Note: the PDK is modified. The flow below ran on IHP SG13G2 with a modified .lib file, in which the cells' delays, pin capacitances and power were randomly rescaled. The results are therefore not those of the original IHP SG13G2. The other PDK files (.lef, .gds, wire RC) are unchanged.

## config.mk

```make
export PLATFORM = ihp-sg13g2
export DESIGN_NAME = set_bit_walker
export DESIGN_NICKNAME = d
export VERILOG_FILES = /design/src/rtl/set_bit_walker.sv
export SDC_FILE = /design/constraint.sdc
export NUM_CORES = 1
export LEC_CHECK = 0
export ABC_AREA = 1
export BUFFER_PORTS_ARGS = -buffer_cell sg13g2_buf_1
export CAP_MARGIN = 25
export CORE_MARGIN = 25
export CORE_UTILIZATION = 40
export CTS_CLUSTER_SIZE = 4
export DETAILED_ROUTE_END_ITERATION = 16
export GPL_TIMING_DRIVEN = 1
export LIB_FILES = /design/modified/sg13g2_stdcell_typ_1p20V_25C.lib
export PLACE_DENSITY = 0.65
export SLEW_MARGIN = 20
export SYNTH_ARGS = -nofsm -noshare
export SYNTH_HDL_FRONTEND = slang
export SYNTH_SLANG_ARGS = --single-unit
```

## constraint.sdc

```tcl
create_clock -name clk_i -period 1.68 [get_ports clk_i]
set_input_delay 0.084 -clock clk_i [delete_from_list [all_inputs] [get_ports clk_i]]
set_output_delay 0.084 -clock clk_i [all_outputs]
set_load 0.02 [all_outputs]
```

## src/rtl/set_bit_walker.sv

```systemverilog
// Captures a word and walks its set bits one per step strobe, LSB- or MSB-first.
// Optional macro SET_BIT_WALKER_WRAP_EN: a step in DONE restarts the walk of the captured word.
module set_bit_walker #(
    parameter int WIDTH     = 10,
    parameter bit MSB_FIRST = 1'b0
) (
    input  logic                       clk_i,
    input  logic                       rstn_i,
    input  logic [WIDTH-1:0]           data_i,
    input  logic                       load_i,
    input  logic                       step_i,
    output logic [WIDTH-1:0]           onehot_o,
    output logic [$clog2(WIDTH)-1:0]   index_o,
    output logic [$clog2(WIDTH+1)-1:0] count_o,
    output logic                       valid_o,
    output logic                       done_o
);

    localparam int IDX_W = $clog2(WIDTH);
    localparam int CNT_W = $clog2(WIDTH+1);

    localparam logic [1:0] S_IDLE = 2'd0;
    localparam logic [1:0] S_WALK = 2'd1;
    localparam logic [1:0] S_DONE = 2'd2;

    logic [1:0]       state_q, state_d;
    logic [WIDTH-1:0] orig_q, orig_d;
    logic [WIDTH-1:0] rem_q, rem_d;
    logic [WIDTH-1:0] onehot_q, pick_d;
    logic [IDX_W-1:0] index_q, idx_d;
    logic [CNT_W-1:0] count_q, cnt_d;
    logic             valid_q, done_q;

    // Load has priority over step; in IDLE/DONE rem is always zero.
    always_comb begin
        state_d = state_q;
        orig_d  = orig_q;
        rem_d   = rem_q;
        if (load_i) begin
            orig_d  = data_i;
            rem_d   = data_i;
            state_d = (data_i != '0) ? S_WALK : S_DONE;
        end else if (step_i) begin
            case (state_q)
                S_WALK: begin
                    rem_d = rem_q & ~onehot_q;
                    if (rem_d == '0) state_d = S_DONE;
                end
`ifdef SET_BIT_WALKER_WRAP_EN
                S_DONE: begin
                    if (orig_q != '0) begin
                        rem_d   = orig_q;
                        state_d = S_WALK;
                    end
                end
`endif
                default: ;
            endcase
        end
    end

    // Outputs are derived from the next remainder so they land in the same edge.
    always_comb begin
        pick_d = '0;
        if (MSB_FIRST) begin
            for (int i = 0; i < WIDTH; i++) begin
                if (rem_d[i]) begin
                    pick_d    = '0;
                    pick_d[i] = 1'b1;
                end
            end
        end else begin
            pick_d = rem_d & (~rem_d + WIDTH'(1));
        end
    end

    always_comb begin
        idx_d = '0;
        cnt_d = '0;
        for (int i = 0; i < WIDTH; i++) begin
            if (pick_d[i]) idx_d = IDX_W'(i);
            cnt_d = cnt_d + CNT_W'(rem_d[i]);
        end
    end

    always_ff @(posedge clk_i) begin
        if (!rstn_i) begin
            state_q  <= S_IDLE;
            orig_q   <= '0;
            rem_q    <= '0;
            onehot_q <= '0;
            index_q  <= '0;
            count_q  <= '0;
            valid_q  <= 1'b0;
            done_q   <= 1'b0;
        end else begin
            state_q  <= state_d;
            orig_q   <= orig_d;
            rem_q    <= rem_d;
            onehot_q <= pick_d;
            index_q  <= idx_d;
            count_q  <= cnt_d;
            valid_q  <= (state_d == S_WALK);
            done_q   <= (state_d == S_DONE);
        end
    end

    assign onehot_o = onehot_q;
    assign index_o  = index_q;
    assign count_o  = count_q;
    assign valid_o  = valid_q;
    assign done_o   = done_q;

endmodule
```

## ihp-sg13g2_excerpts/config.mk

```make
# Excerpt of ihp-sg13g2/config.mk
# A value set with ?= is a default, which the design's own settings replace.
export DONT_USE_CELLS += \
sg13g2_lgcp_1 \
sg13g2_sighold \
sg13g2_slgcp_1 \
sg13g2_dfrbp_2
export IO_PLACER_V ?= Metal2
export IO_PLACER_H ?= Metal3
export MIN_ROUTING_LAYER    ?= Metal2
export MAX_ROUTING_LAYER    ?= Metal5
```

## ihp-sg13g2_excerpts/tech.lef

```lef
# Excerpt of ihp-sg13g2/lef/sg13g2_tech.lef
LAYER Metal1
  TYPE ROUTING ;
  DIRECTION HORIZONTAL ;
  PITCH 0.42 ;
  WIDTH 0.16 ;
END Metal1
LAYER Metal2
  TYPE ROUTING ;
  DIRECTION VERTICAL ;
  PITCH 0.48 ;
  WIDTH 0.20 ;
END Metal2
LAYER Metal3
  TYPE ROUTING ;
  DIRECTION HORIZONTAL ;
  PITCH 0.42 ;
  WIDTH 0.20 ;
END Metal3
LAYER Metal4
  TYPE ROUTING ;
  DIRECTION VERTICAL ;
  PITCH 0.48 ;
  WIDTH 0.20 ;
END Metal4
LAYER Metal5
  TYPE ROUTING ;
  DIRECTION HORIZONTAL ;
  PITCH 0.42 ;
  WIDTH 0.20 ;
END Metal5
# Excerpt of ihp-sg13g2/lef/sg13g2_stdcell.lef
SITE CoreSite
  CLASS CORE ;
  SIZE 0.48 BY 3.78 ;
END CoreSite
```

## ihp-sg13g2_excerpts/setRC.tcl

```tcl
# Excerpt of ihp-sg13g2/setRC.tcl
# Resistance in kohm and capacitance in pF, per um of wire. Final timing uses extracted values instead.
set_layer_rc -layer Metal2 -resistance 2.53519E-03 -capacitance 1.69121E-04
set_layer_rc -layer Metal3 -resistance 1.54329E-03 -capacitance 1.82832E-04
set_layer_rc -layer Metal4 -resistance 6.31424E-04 -capacitance 1.66454E-04
set_layer_rc -layer Metal5 -resistance 6.84051E-04 -capacitance 8.57431E-05
set_wire_rc -signal -resistance 2.07259E-03 -capacitance 1.73072E-04
set_wire_rc -clock -resistance 2.48603E-03 -capacitance 1.44812E-04
```

## ihp-sg13g2_excerpts/modified/cells.lib

```liberty
/* Modified .lib (not the original IHP SG13G2 values) */
/* An excerpt, not the whole library; the values are the modified ones that the flow read. It holds,
   for a selection of cell families, the type with the most instances after synthesis. Some cells of
   the worst setup path after synthesis are included. Delay tables are given for some arcs of that
   path, cut to the rows and columns near its slews and loads. The other tables are samples, cut to
   their first index points. Other cells, attributes and tables are omitted. */
/* /design/modified/sg13g2_stdcell_typ_1p20V_25C.lib (modified) */
library (sg13g2_stdcell_typ_1p20V_25C) {
  delay_model : table_lookup;
  capacitive_load_unit (1,pf);
  leakage_power_unit : "1pW";
  time_unit : "1ns";
  voltage_unit : "1V";
  nom_voltage : 1.2;
  power_lut_template (POWER_7x7ds1) {
    variable_1 : input_transition_time;
    variable_2 : total_output_net_capacitance;
  }
  lu_table_template (TIMING_DELAY_7x7ds1) {
    variable_1 : input_net_transition;
    variable_2 : total_output_net_capacitance;
  }
  power_lut_template (passive_POWER_7x1ds1) {
    variable_1 : input_transition_time;
  }
  cell (sg13g2_a21o_1) {
    area : 12.7008;
    cell_leakage_power : 129.803;
    pin (X) {
      direction : "output";
      function : "((A1*A2)+B1)";
      timing () {
        related_pin : "A1";
        timing_sense : positive_unate;
        timing_type : combinational;
        cell_rise (TIMING_DELAY_7x7ds1) {
          index_1 ("0.0186, 0.0966, 0.174");
          index_2 ("0.001, 0.0234, 0.039");
          values ( \
            "0.104999, 0.196898, 0.254115", \
            "0.151636, 0.243697, 0.300886", \
            "0.184687, 0.278208, 0.335442" \
          );
        }
      }
    }
    pin (A1) {
      direction : "input";
      capacitance : 0.00195666;
    }
    pin (A2) {
      direction : "input";
      capacitance : 0.00202128;
    }
    pin (B1) {
      direction : "input";
      capacitance : 0.00189477;
    }
  }
  cell (sg13g2_buf_4) {
    area : 14.5152;
    pin (X) {
      direction : "output";
      function : "A";
      timing () {
        related_pin : "A";
        timing_sense : positive_unate;
        timing_type : combinational;
        cell_fall (TIMING_DELAY_7x7ds1) {
          index_1 ("0.0186, 0.0966, 0.174");
          index_2 ("0.001, 0.0936");
          values ( \
            "0.057449, 0.116514", \
            "0.0918575, 0.151851", \
            "0.114563, 0.176475" \
          );
        }
      }
    }
    pin (A) {
      direction : "input";
      capacitance : 0.00285066;
    }
  }
  cell (sg13g2_buf_8) {
    area : 23.5872;
    cell_leakage_power : 664.982;
    pin (X) {
      direction : "output";
      function : "A";
    }
    pin (A) {
      direction : "input";
      capacitance : 0.00659565;
    }
  }
  cell (sg13g2_dfrbpq_1) {
    area : 48.9888;
    cell_leakage_power : 239.943;
    pin (Q) {
      direction : "output";
      function : "IQ";
      timing () {
        related_pin : "CLK";
        timing_sense : non_unate;
        timing_type : rising_edge;
        cell_fall (TIMING_DELAY_7x7ds1) {
          index_1 ("0.0186, 0.0966");
          index_2 ("0.001, 0.0234");
          values ( \
            "0.166628, 0.225847", \
            "0.207246, 0.266601" \
          );
        }
      }
    }
    pin (CLK) {
      direction : "input";
      capacitance : 0.00229883;
      internal_power () {
        rise_power (passive_POWER_7x1ds1) {
          index_1 ("0.0186, 0.0966, 0.174");
          values ( \
            "0.0130352, 0.0125794, 0.0126105" \
          );
        }
      }
    }
    pin (D) {
      direction : "input";
      capacitance : 0.00117828;
    }
    pin (RESET_B) {
      direction : "input";
      capacitance : 0.00422193;
    }
    ff (IQ,IQN) {
      clear : "RESET_B'";
      clocked_on : "CLK";
      next_state : "D";
    }
  }
  cell (sg13g2_inv_1) {
    area : 5.4432;
    cell_leakage_power : 61.7431;
    pin (Y) {
      direction : "output";
      function : "!(A)";
      internal_power () {
        related_pin : "A";
        rise_power (POWER_7x7ds1) {
          index_1 ("0.0186, 0.0966");
          index_2 ("0.001, 0.0234, 0.039");
          values ( \
            "0.00256605, 0.00329978, 0.00328969", \
            "0.00256528, 0.00289134, 0.00302089" \
          );
        }
      }
    }
    pin (A) {
      direction : "input";
      capacitance : 0.00260938;
    }
  }
  cell (sg13g2_inv_4) {
    area : 10.8864;
    pin (Y) {
      direction : "output";
      function : "!(A)";
      timing () {
        related_pin : "A";
        timing_sense : negative_unate;
        timing_type : combinational;
        cell_rise (TIMING_DELAY_7x7ds1) {
          index_1 ("0.0186, 0.0966");
          index_2 ("0.001, 0.0936, 0.156");
          values ( \
            "0.0153732, 0.0776568, 0.117591", \
            "0.0285807, 0.116678, 0.158157" \
          );
        }
      }
    }
    pin (A) {
      direction : "input";
      capacitance : 0.0102112;
    }
  }
  cell (sg13g2_nand2_1) {
    area : 7.2576;
    cell_leakage_power : 38.9979;
    pin (Y) {
      direction : "output";
      function : "!(A*B)";
      internal_power () {
        related_pin : "B";
        rise_power (POWER_7x7ds1) {
          index_1 ("0.0186, 0.0966, 0.174");
          index_2 ("0.001, 0.0234, 0.039");
          values ( \
            "0.00270459, 0.00290915, 0.00287493", \
            "0.00249308, 0.00272041, 0.00272762", \
            "0.00265438, 0.00263491, 0.00268636" \
          );
        }
      }
    }
    pin (A) {
      direction : "input";
      capacitance : 0.00279935;
    }
    pin (B) {
      direction : "input";
      capacitance : 0.00288878;
    }
  }
  cell (sg13g2_nand3_1) {
    area : 9.072;
    pin (Y) {
      direction : "output";
      function : "!(A*B*C)";
      timing () {
        related_pin : "A";
        timing_sense : negative_unate;
        timing_type : combinational;
        cell_rise (TIMING_DELAY_7x7ds1) {
          index_1 ("0.0186, 0.0966, 0.174");
          index_2 ("0.001, 0.0234, 0.039");
          values ( \
            "0.0225444, 0.0786607, 0.116711", \
            "0.0433789, 0.116484, 0.155757", \
            "0.0537174, 0.14654, 0.19034" \
          );
        }
      }
    }
    pin (A) {
      direction : "input";
      capacitance : 0.00279338;
    }
    pin (B) {
      direction : "input";
      capacitance : 0.00291921;
    }
    pin (C) {
      direction : "input";
      capacitance : 0.00288979;
    }
  }
  cell (sg13g2_nor2_1) {
    area : 7.2576;
    cell_leakage_power : 76.2896;
    pin (Y) {
      direction : "output";
      function : "!(A+B)";
      timing () {
        related_pin : "A";
        timing_sense : negative_unate;
        timing_type : combinational;
        cell_rise (TIMING_DELAY_7x7ds1) {
          index_1 ("0.0186, 0.0966, 0.174");
          index_2 ("0.001, 0.0234, 0.039");
          values ( \
            "0.0553712, 0.22825, 0.346759", \
            "0.086606, 0.269333, 0.38824", \
            "0.103578, 0.305179, 0.425602" \
          );
        }
      }
    }
    pin (A) {
      direction : "input";
      capacitance : 0.00215888;
    }
    pin (B) {
      direction : "input";
      capacitance : 0.00207253;
    }
  }
  cell (sg13g2_o21ai_1) {
    area : 9.072;
    cell_leakage_power : 70.9184;
    pin (Y) {
      direction : "output";
      function : "!((A1+A2)*B1)";
      timing () {
        related_pin : "A1";
        timing_sense : negative_unate;
        timing_type : combinational;
        cell_rise (TIMING_DELAY_7x7ds1) {
          index_1 ("0.0186, 0.0966, 0.174");
          index_2 ("0.001, 0.0234");
          values ( \
            "0.0574837, 0.192319", \
            "0.0819995, 0.220188", \
            "0.0979402, 0.244038" \
          );
        }
      }
    }
    pin (A1) {
      direction : "input";
      capacitance : 0.00337155;
    }
    pin (A2) {
      direction : "input";
      capacitance : 0.0033406;
    }
    pin (B1) {
      direction : "input";
      capacitance : 0.00320963;
    }
  }
  cell (sg13g2_tiehi) {
    area : 7.2576;
    cell_leakage_power : 30.1944;
    pin (L_HI) {
      direction : "output";
      function : "1";
    }
  }
  cell (sg13g2_xnor2_1) {
    area : 14.5152;
    cell_leakage_power : 114.913;
    pin (Y) {
      direction : "output";
      function : "!(A^B)";
      timing () {
        related_pin : "A";
        timing_sense : non_unate;
        timing_type : combinational;
        cell_rise (TIMING_DELAY_7x7ds1) {
          index_1 ("0.0186, 0.0966, 0.174");
          index_2 ("0.001, 0.0234, 0.039");
          values ( \
            "0.056028, 0.192007, 0.284637", \
            "0.0843959, 0.22514, 0.318145", \
            "0.102019, 0.253758, 0.347566" \
          );
        }
      }
    }
    pin (A) {
      direction : "input";
      capacitance : 0.00371038;
    }
    pin (B) {
      direction : "input";
      capacitance : 0.00335828;
    }
  }
}
```

The following results are with the modified .lib, not the original.
# Yosys cells after proc, flatten, opt, wreduce, memory -nomap -nowiden
# Index checks and enable logic that the tools add are counted.
[classes] n_mux=17 bitwise_logic=5 reduce_logical=3 n_eq_ne=3 addsub=10
[ops] cell="4-bit two-way mux" n=8
[ops] cell="10-bit two-way mux" n=3
[ops] cell="4-bit by 1-bit adder with 4-bit output" n=6
[ops] cell="10-bit AND" n=2
[ops] cell="10-bit NOT" n=2
[ops] cell="10-bit by 1-bit adder with 10-bit output (second input constant)" n=1
[ops] cell="10-bit zero test" n=1
[ops] cell="2-bit two-way mux" n=5
[ops] cell="10-bit nonzero test" n=1
[ops] cell="3-bit by 1-bit adder with 4-bit output" n=1
[ops] cell="2-bit by 1-bit equality test with 1-bit output (second input constant)" n=2
[ops] cell="2-bit by 1-bit adder with 3-bit output" n=1
[ops] cell="3-bit OR reduction" n=1
[ops] cell="1-bit by 1-bit adder with 2-bit output" n=1
[ops] cell="2-bit equality test (second input constant)" n=1
[ops] cell="1-bit two-way mux" n=1
[ops] cell="1-bit NOT" n=1
[word_totals] inputBits=14 out_inout_bits=20 reg_bits=32 elab_cells=46

# Logic depth before layout (Yosys ltp)
[logic_depth] depth_word=17 depth_mapped=23 mapped_depth_nobuf=22

# Worst setup path after synthesis
# No wires, ideal clock.
[synth_timing] kind="reg2reg" from="register state_q[1]" to="register count_q[2] (netlist: count_o[2])" period_less_slack_ps=1514 arrival_time_ps=1390 required_ps=1556 slack_ps=166 stages_incl_launch_ff=18 setup_ps=124 n_path_buf=1 cell_sequence="dfrbpq_1 inv_4 nand3_1 buf_4 nand2b_2 nand2_2 inv_4 nand3_1 nand3_1 nand3_1 nand3_1 nand3_1 nand3_1 nand3_1 o21ai_1 nand2_1 nand3_1 inv_1"
[synth_via] elab_chain_len=13
[synth_rtl] item="start: declaration" line="26" text="logic [1:0] state_q, state_d;"
[synth_rtl] item="start signal: assignment" line="97" text="state_q <= state_d;"
[synth_rtl] item="2-bit by 1-bit equality test with 1-bit output (*)" line="44" text="case (state_q)"
[synth_rtl] item="10-bit two-way mux (*)" line="44"
[synth_rtl] item="10-bit two-way mux (*)" line="43" text="end else if (step_i) begin"
[synth_rtl] item="10-bit two-way mux (*)" line="39" text="if (load_i) begin"
[synth_rtl] item="1-bit by 1-bit adder with 2-bit output" line="82" text="cnt_d = cnt_d + CNT_W'(rem_d[i]);"
[synth_rtl] item="2-bit by 1-bit adder with 3-bit output" line="82"
[synth_rtl] item="3-bit by 1-bit adder with 4-bit output" line="82"
[synth_rtl] item="4-bit by 1-bit adder with 4-bit output (5 in series)" line="82"
[synth_rtl] item="4-bit by 1-bit adder with 4-bit output (*)" line="82"
[synth_rtl] item="end signal: assignment" line="102" text="count_q <= cnt_d;"
[synth_rtl] item="end: declaration" line="31" text="logic [CNT_W-1:0] count_q, cnt_d;"
# Mark *: on every way between the ends. The rest lies on a longest branch, timed or not.
# A chain may end at the register's enable or synchronous reset.

# Worst setup path in the final report
[layout_timing] from="register state_q[0]" to="register count_q[2] (netlist: count_o[2])"
# Same word-level chain as after synthesis.

# The excerpt's cells in the synthesized netlist
[synth_cell_usage] lib_cell="nand2_1" n=72 total_area_um2=522.5
[synth_cell_usage] lib_cell="inv_1" n=50 total_area_um2=272.2
[synth_cell_usage] lib_cell="nand3_1" n=33 total_area_um2=299.4
[synth_cell_usage] lib_cell="dfrbpq_1" n=31 total_area_um2=1518.7
[synth_cell_usage] lib_cell="o21ai_1" n=13 total_area_um2=117.9
[synth_cell_usage] lib_cell="nor2_1" n=5 total_area_um2=36.3
[synth_cell_usage] lib_cell="a21o_1" n=3 total_area_um2=38.1
[synth_cell_usage] lib_cell="inv_4" n=3 total_area_um2=32.7
[synth_cell_usage] lib_cell="buf_8" n=2 total_area_um2=47.2
[synth_cell_usage] lib_cell="xnor2_1" n=2 total_area_um2=29.0
[synth_cell_usage] lib_cell="buf_4" n=1 total_area_um2=14.5
[synth_cell_usage] lib_cell="tiehi" n=1 total_area_um2=7.3
[synth_cell_usage] lib_cell="types not in the excerpt (11)" n=34 total_area_um2=324.8
[synth_cell_usage] lib_cell="total" n=250 total_area_um2=3260.5

# Cell delays on the worst setup path before layout
# No wires, ideal clock.
[synth_launch] kind="reg2reg" launch_clock_arrival_ns=0.0000
[synth_path_arcs] lib_cell="dfrbpq_1" pins="CLK->Q" edge_in_out="rise->fall" input_transition_ns=0.0000 fanout=1 load_cap_pF=0.0100 cell_delay_ns=0.1808 t_out_ns=0.1808
[synth_path_arcs] lib_cell="inv_4" pins="A->Y" edge_in_out="fall->rise" input_transition_ns=0.0436 fanout=4 load_cap_pF=0.0119 cell_delay_ns=0.0279 t_out_ns=0.2087
[synth_path_arcs] lib_cell="nand3_1" pins="A->Y" edge_in_out="rise->fall" input_transition_ns=0.0224 fanout=1 load_cap_pF=0.0027 cell_delay_ns=0.0490 t_out_ns=0.2578
[synth_path_arcs] lib_cell="buf_4" pins="A->X" edge_in_out="fall->fall" input_transition_ns=0.0447 fanout=10 load_cap_pF=0.0307 cell_delay_ns=0.0880 t_out_ns=0.3458
[synth_path_arcs] lib_cell="nand2b_2" pins="B->Y" edge_in_out="fall->rise" input_transition_ns=0.0356 fanout=1 load_cap_pF=0.0055 cell_delay_ns=0.0276 t_out_ns=0.3733
[synth_path_arcs] lib_cell="nand2_2" pins="A->Y" edge_in_out="rise->fall" input_transition_ns=0.0259 fanout=3 load_cap_pF=0.0156 cell_delay_ns=0.0549 t_out_ns=0.4282
[synth_path_arcs] lib_cell="inv_4" pins="A->Y" edge_in_out="fall->rise" input_transition_ns=0.0516 fanout=3 load_cap_pF=0.0088 cell_delay_ns=0.0272 t_out_ns=0.4554
[synth_path_arcs] lib_cell="nand3_1" pins="A->Y" edge_in_out="rise->fall" input_transition_ns=0.0209 fanout=6 load_cap_pF=0.0146 cell_delay_ns=0.1122 t_out_ns=0.5676
[synth_path_arcs] lib_cell="nand3_1" pins="A->Y" edge_in_out="fall->rise" input_transition_ns=0.1249 fanout=3 load_cap_pF=0.0089 cell_delay_ns=0.0754 t_out_ns=0.6429
[synth_path_arcs] lib_cell="nand3_1" pins="B->Y" edge_in_out="rise->fall" input_transition_ns=0.0605 fanout=5 load_cap_pF=0.0139 cell_delay_ns=0.1301 t_out_ns=0.7731
[synth_path_arcs] lib_cell="nand3_1" pins="B->Y" edge_in_out="fall->rise" input_transition_ns=0.1219 fanout=5 load_cap_pF=0.0145 cell_delay_ns=0.1002 t_out_ns=0.8732
[synth_path_arcs] lib_cell="nand3_1" pins="B->Y" edge_in_out="rise->fall" input_transition_ns=0.0807 fanout=4 load_cap_pF=0.0113 cell_delay_ns=0.1224 t_out_ns=0.9957
[synth_path_arcs] lib_cell="nand3_1" pins="B->Y" edge_in_out="fall->rise" input_transition_ns=0.1053 fanout=2 load_cap_pF=0.0051 cell_delay_ns=0.0648 t_out_ns=1.0604
[synth_path_arcs] lib_cell="nand3_1" pins="B->Y" edge_in_out="rise->fall" input_transition_ns=0.0476 fanout=4 load_cap_pF=0.0110 cell_delay_ns=0.1096 t_out_ns=1.1700
[synth_path_arcs] lib_cell="o21ai_1" pins="A1->Y" edge_in_out="fall->rise" input_transition_ns=0.1014 fanout=2 load_cap_pF=0.0057 cell_delay_ns=0.1119 t_out_ns=1.2819
[synth_path_arcs] lib_cell="nand2_1" pins="A->Y" edge_in_out="rise->fall" input_transition_ns=0.0840 fanout=1 load_cap_pF=0.0028 cell_delay_ns=0.0512 t_out_ns=1.3330
[synth_path_arcs] lib_cell="nand3_1" pins="B->Y" edge_in_out="fall->rise" input_transition_ns=0.0362 fanout=1 load_cap_pF=0.0027 cell_delay_ns=0.0358 t_out_ns=1.3688
[synth_path_arcs] lib_cell="inv_1" pins="A->Y" edge_in_out="rise->fall" input_transition_ns=0.0277 fanout=1 load_cap_pF=0.0012 cell_delay_ns=0.0208 t_out_ns=1.3897
[synth_path_end] arrival_time_ns=1.3897 required_ns=1.5561 slack_ns=0.1664

The following results are with the modified .lib, not the original.
==> key figures <==
Outcome
  • Status: finished, final reports clean

Synthesis
  • Yosys Warn Count: 1
  • Post-synth top flop: dfrbpq_1
  • Mapped Avg Cell Area: 13.0 µm²
  • Post-synthesis sequential area ratio: 46.6%
  • Count of cell types in the netlist: 23
  • Most frequent cell after synthesis: nand2_1
  • Post-synth top area share: 46.6%
  • Synth top cells by count: 72 x nand2_1, 50 x inv_1, 33 x nand3_1
  • Ranking of synthesized cells by area: dfrbpq_1 47%, nand2_1 16%, nand3_1 9.2%, inv_1 8.3%, nand2b_1 4.5%
  • Cell Area, Synth: 3260 µm²
  • Synthesized flop and latch total: 31
  • Cell taking the most area after synthesis: dfrbpq_1
  • Synth Instances: 250

Floorplan
  • Starting density of the core: 41.8%
  • Die Ht: 140 µm
  • Die width: 140 µm
  • Top Ports: 34
  • Cell Rows: 23
  • Die Area: 19700 µm²
  • Placeable Area: 7800 µm²
  • Tap cell count: 0

Finish
  • Seq. cell area: 1520 µm²
  • Fraction of final layout cells with drive strength greater than 1: 12.2%
  • Fill count: 483
  • Cell Count, Final, Fillers Out: 362
  • Final design instance area without fill: 4190 µm²
  • Antenna cells: 0
  • Synthesis-to-layout area growth: 28.5%
  • Multi-input logic area: 1420 µm²
  • Nets: 377

Critical path
  • Crit. End Element: register
  • Crit path max-delay cell type: dfrbpq_1
  • Worst Path Required: 1.75 ns
  • Crit path depth: 19
  • Reg2reg start: state_q[0]
  • Buf/Inv on CP: 4
  • Critical path cell sequence: nand3_1 > buf_2 > nand2_2 > nand2b_1 > nand2_2 > xnor2_1 > xnor2_1 > nand3_1 > buf_2 > nand2_2 > nand2_2 > nand3_1 > nand2_2 > nand2_2 > inv_2 > o21ai_1 > nand2_1 > nand3_1 > inv_1
  • Worst Path Class, Setup: reg2reg
  • Worst r2r path cells: 19
  • Worst Setup SP: state_q[0]
  • Crit-path most repeated cell: nand2_2
  • Worst path max stage delay: 0.21 ns
  • Delay-heaviest family, CP: simple AND/OR/NAND/NOR gates
  • CP Max Fanout: 5
  • Critical Path AT: 1.69 ns
  • CP Launch Type: register

Detailed routing
  • Initial DRC Count: 100
  • DRT Wirelength: 6590 µm
  • Vias/cell: 4.88
  • DRC Markers: 0
  • Drt first pass iters: 4
  • Wirelength per Cell: 18.2 µm
  • Vias post-DR: 1768
  • Antenna viol nets, final: 0

STA
  • Tcrit/Tclk final: 96.2%
  • Setup_tns: 0 ns
  • Pin slew with the least headroom to its limit: 0.289 ns
  • Max-fanout violation count: 0
  • RSZ-0062 raised after global routing: yes
  • Setup violations, final: 0
  • Max Clock Skew: 0.00203 ns
  • Fin. Hold Viols: 0
  • Minimum clock period: 1.62 ns
  • Max Slew Vio Count: 0
  • Fmax: 619 MHz
  • Crit path setup slack, layout: 0.0635 ns
  • Max-slew headroom: 88.5%

Clocking
  • Number of clock buffers inserted by TritonCTS: 9
  • Hold Buf Count CTS: 0
  • CTS tree: built
  • Clock latency on the worst-skew pair: 0.19 ns
  • Clock sinks: 31
  • Worst-path clk slew: 0.03 ns
  • CTS H-tree lvls: 3
  • Clock tree buffer depth: 2
  • Root Driver: buf_4

Worst hold path
  • Hold path cells: 3
  • Tightest Hold Check Type: in2reg
  • Hold_sp: rstn_i

Global route
  • Overflow after GRT: 0
  • Vias in the first global route: 1679
  • Initial antenna violation count: 0
  • Largest net degree at the start of global routing: 9
  • All-Layer GR Usage: 4.77%
  • First-pass GRT wire length: 10200 µm

Power
  • VDD IR max: 4.27 mV
  • Comb power frac: 20.8%
  • Clock group share of total power: 18.0%
  • Cell internal pwr: 0.00169 W
  • Register share of total power: 61.2%
  • Pleak: 130 nW
  • PD cells: 496 nW/µm²
  • Net Sw Power: 0.000392 W
  • Sw Share: 18.9%

Place
  • RD Place Congestion: 0.485
  • Area post-placement: 3870 µm²
  • Number of port buffers: 33
  • Post-Place Cells: 340
  • Post-detail-place hpwl: 5290 µm
  • Place WS: -0.0723 ns

Run
  • Maxcap violations: 0
placed cells by master, fill, tap and decap left out:
cell	instances
nor2b_1	1
nand2_1	55
inv_2	5
buf_1	74
a21oi_1	2
nand2b_1	16
nor2_2	1
nand2_2	18
a21oi_2	1
dfrbpq_2	1
inv_1	46
nand3b_1	1
buf_2	4
xnor2_1	2
tiehi	31
buf_4	9
a21o_1	3
nor3_2	1
nand2b_2	1
nor4_1	2
nand3_1	33
o21ai_1	13
nand4_1	3
nor2_1	4
dfrbpq_1	30
nor3_1	2
inv_4	3
flip-flops by register name, indices dropped and copies added (netlist names):
| name | cells |
|---|---|
| done_o | 1 |
| index_o | 4 |
| count_o | 4 |
| state_q | 2 |
| onehot_o | 9 |
| valid_o | 1 |
| rem_q | 10 |
kinds of logic after synthesis:
| family | Yosys count | share of synthesized area, % |
|---|---|---|
| buffers and inverters | 59 | 12.0 |
| xor gates and xnor gates | 2 | 0.890 |
| and+or+nand+nor | 138 | 34.7 |
| other | 1 | 0.223 |
| DFF | 31 | 46.6 |
| AOI/OAI and AO/OA | 19 | 5.62 |
area by class of cell:
cell class              count  area share (%)
flip-flops and latches     31            36.3
clock inverters             1           0.130
multi-input cells         159            33.9
tie cells                  31            5.37
repair buffers             78            13.7
inverters                  53            7.49
clock buffers               9            3.12
timing repair:
| action | in CTS | in global routing |
|---|---|---|
| setup endpoints to repair | 6 | 10 |
| pin swaps | 0 | 15 |
| gates resized for setup | 2 | 28 |
| setup buffers | 0 | 12 |
| cloned | 0 | 0 |
per-stage QoR:
step | util (%) | power, W | hold WS, ns
2_1_floorplan | - | 0.00156 | 0.229
3_3_place_gp | 49.6 | 0.00166 | 0.336
3_5_place_dp | 49.6 | 0.00167 | 0.343
4_1_cts | 51.5 | 0.00205 | 0.133
5_1_grt | 53.7 | 0.00218 | 0.129
6_report | 53.7 | 0.00208 | 0.133
worst paths after layout:
| check | to | slack (ns) |
|---|---|---|
| max | count_o[2] | 0.06 |
| min | onehot_o[9] | 0.13 |
| max reg2reg | count_o[2] | 0.06 |
| min reg2reg | rem_q[5] | 0.37 |
power groups by stage:
stage	combinational, W	sequential [W]	clock [W]
after floorplan	0.000252	0.00130	0
after global placement	0.000380	0.00128	0
after detailed placement	0.000382	0.00128	0
after CTS	0.000385	0.00127	0.000392
after global routing	0.000481	0.00127	0.000428
final	0.000432	0.00127	0.000373
tightest hold or removal path, stage by stage:
cell and delay [ns]:
buf_1 0.12, nand2_1 0.06, inv_1 0.02
layer usage:
layer	wire, µm	up-vias	global-route usage [%]
Metal5	2	-	0
Metal4	172	2	0
Metal3	2480	38	6.92
Metal2	3930	741	12.9
Metal1	-	987	-
(Power assumes the default switching activity.)
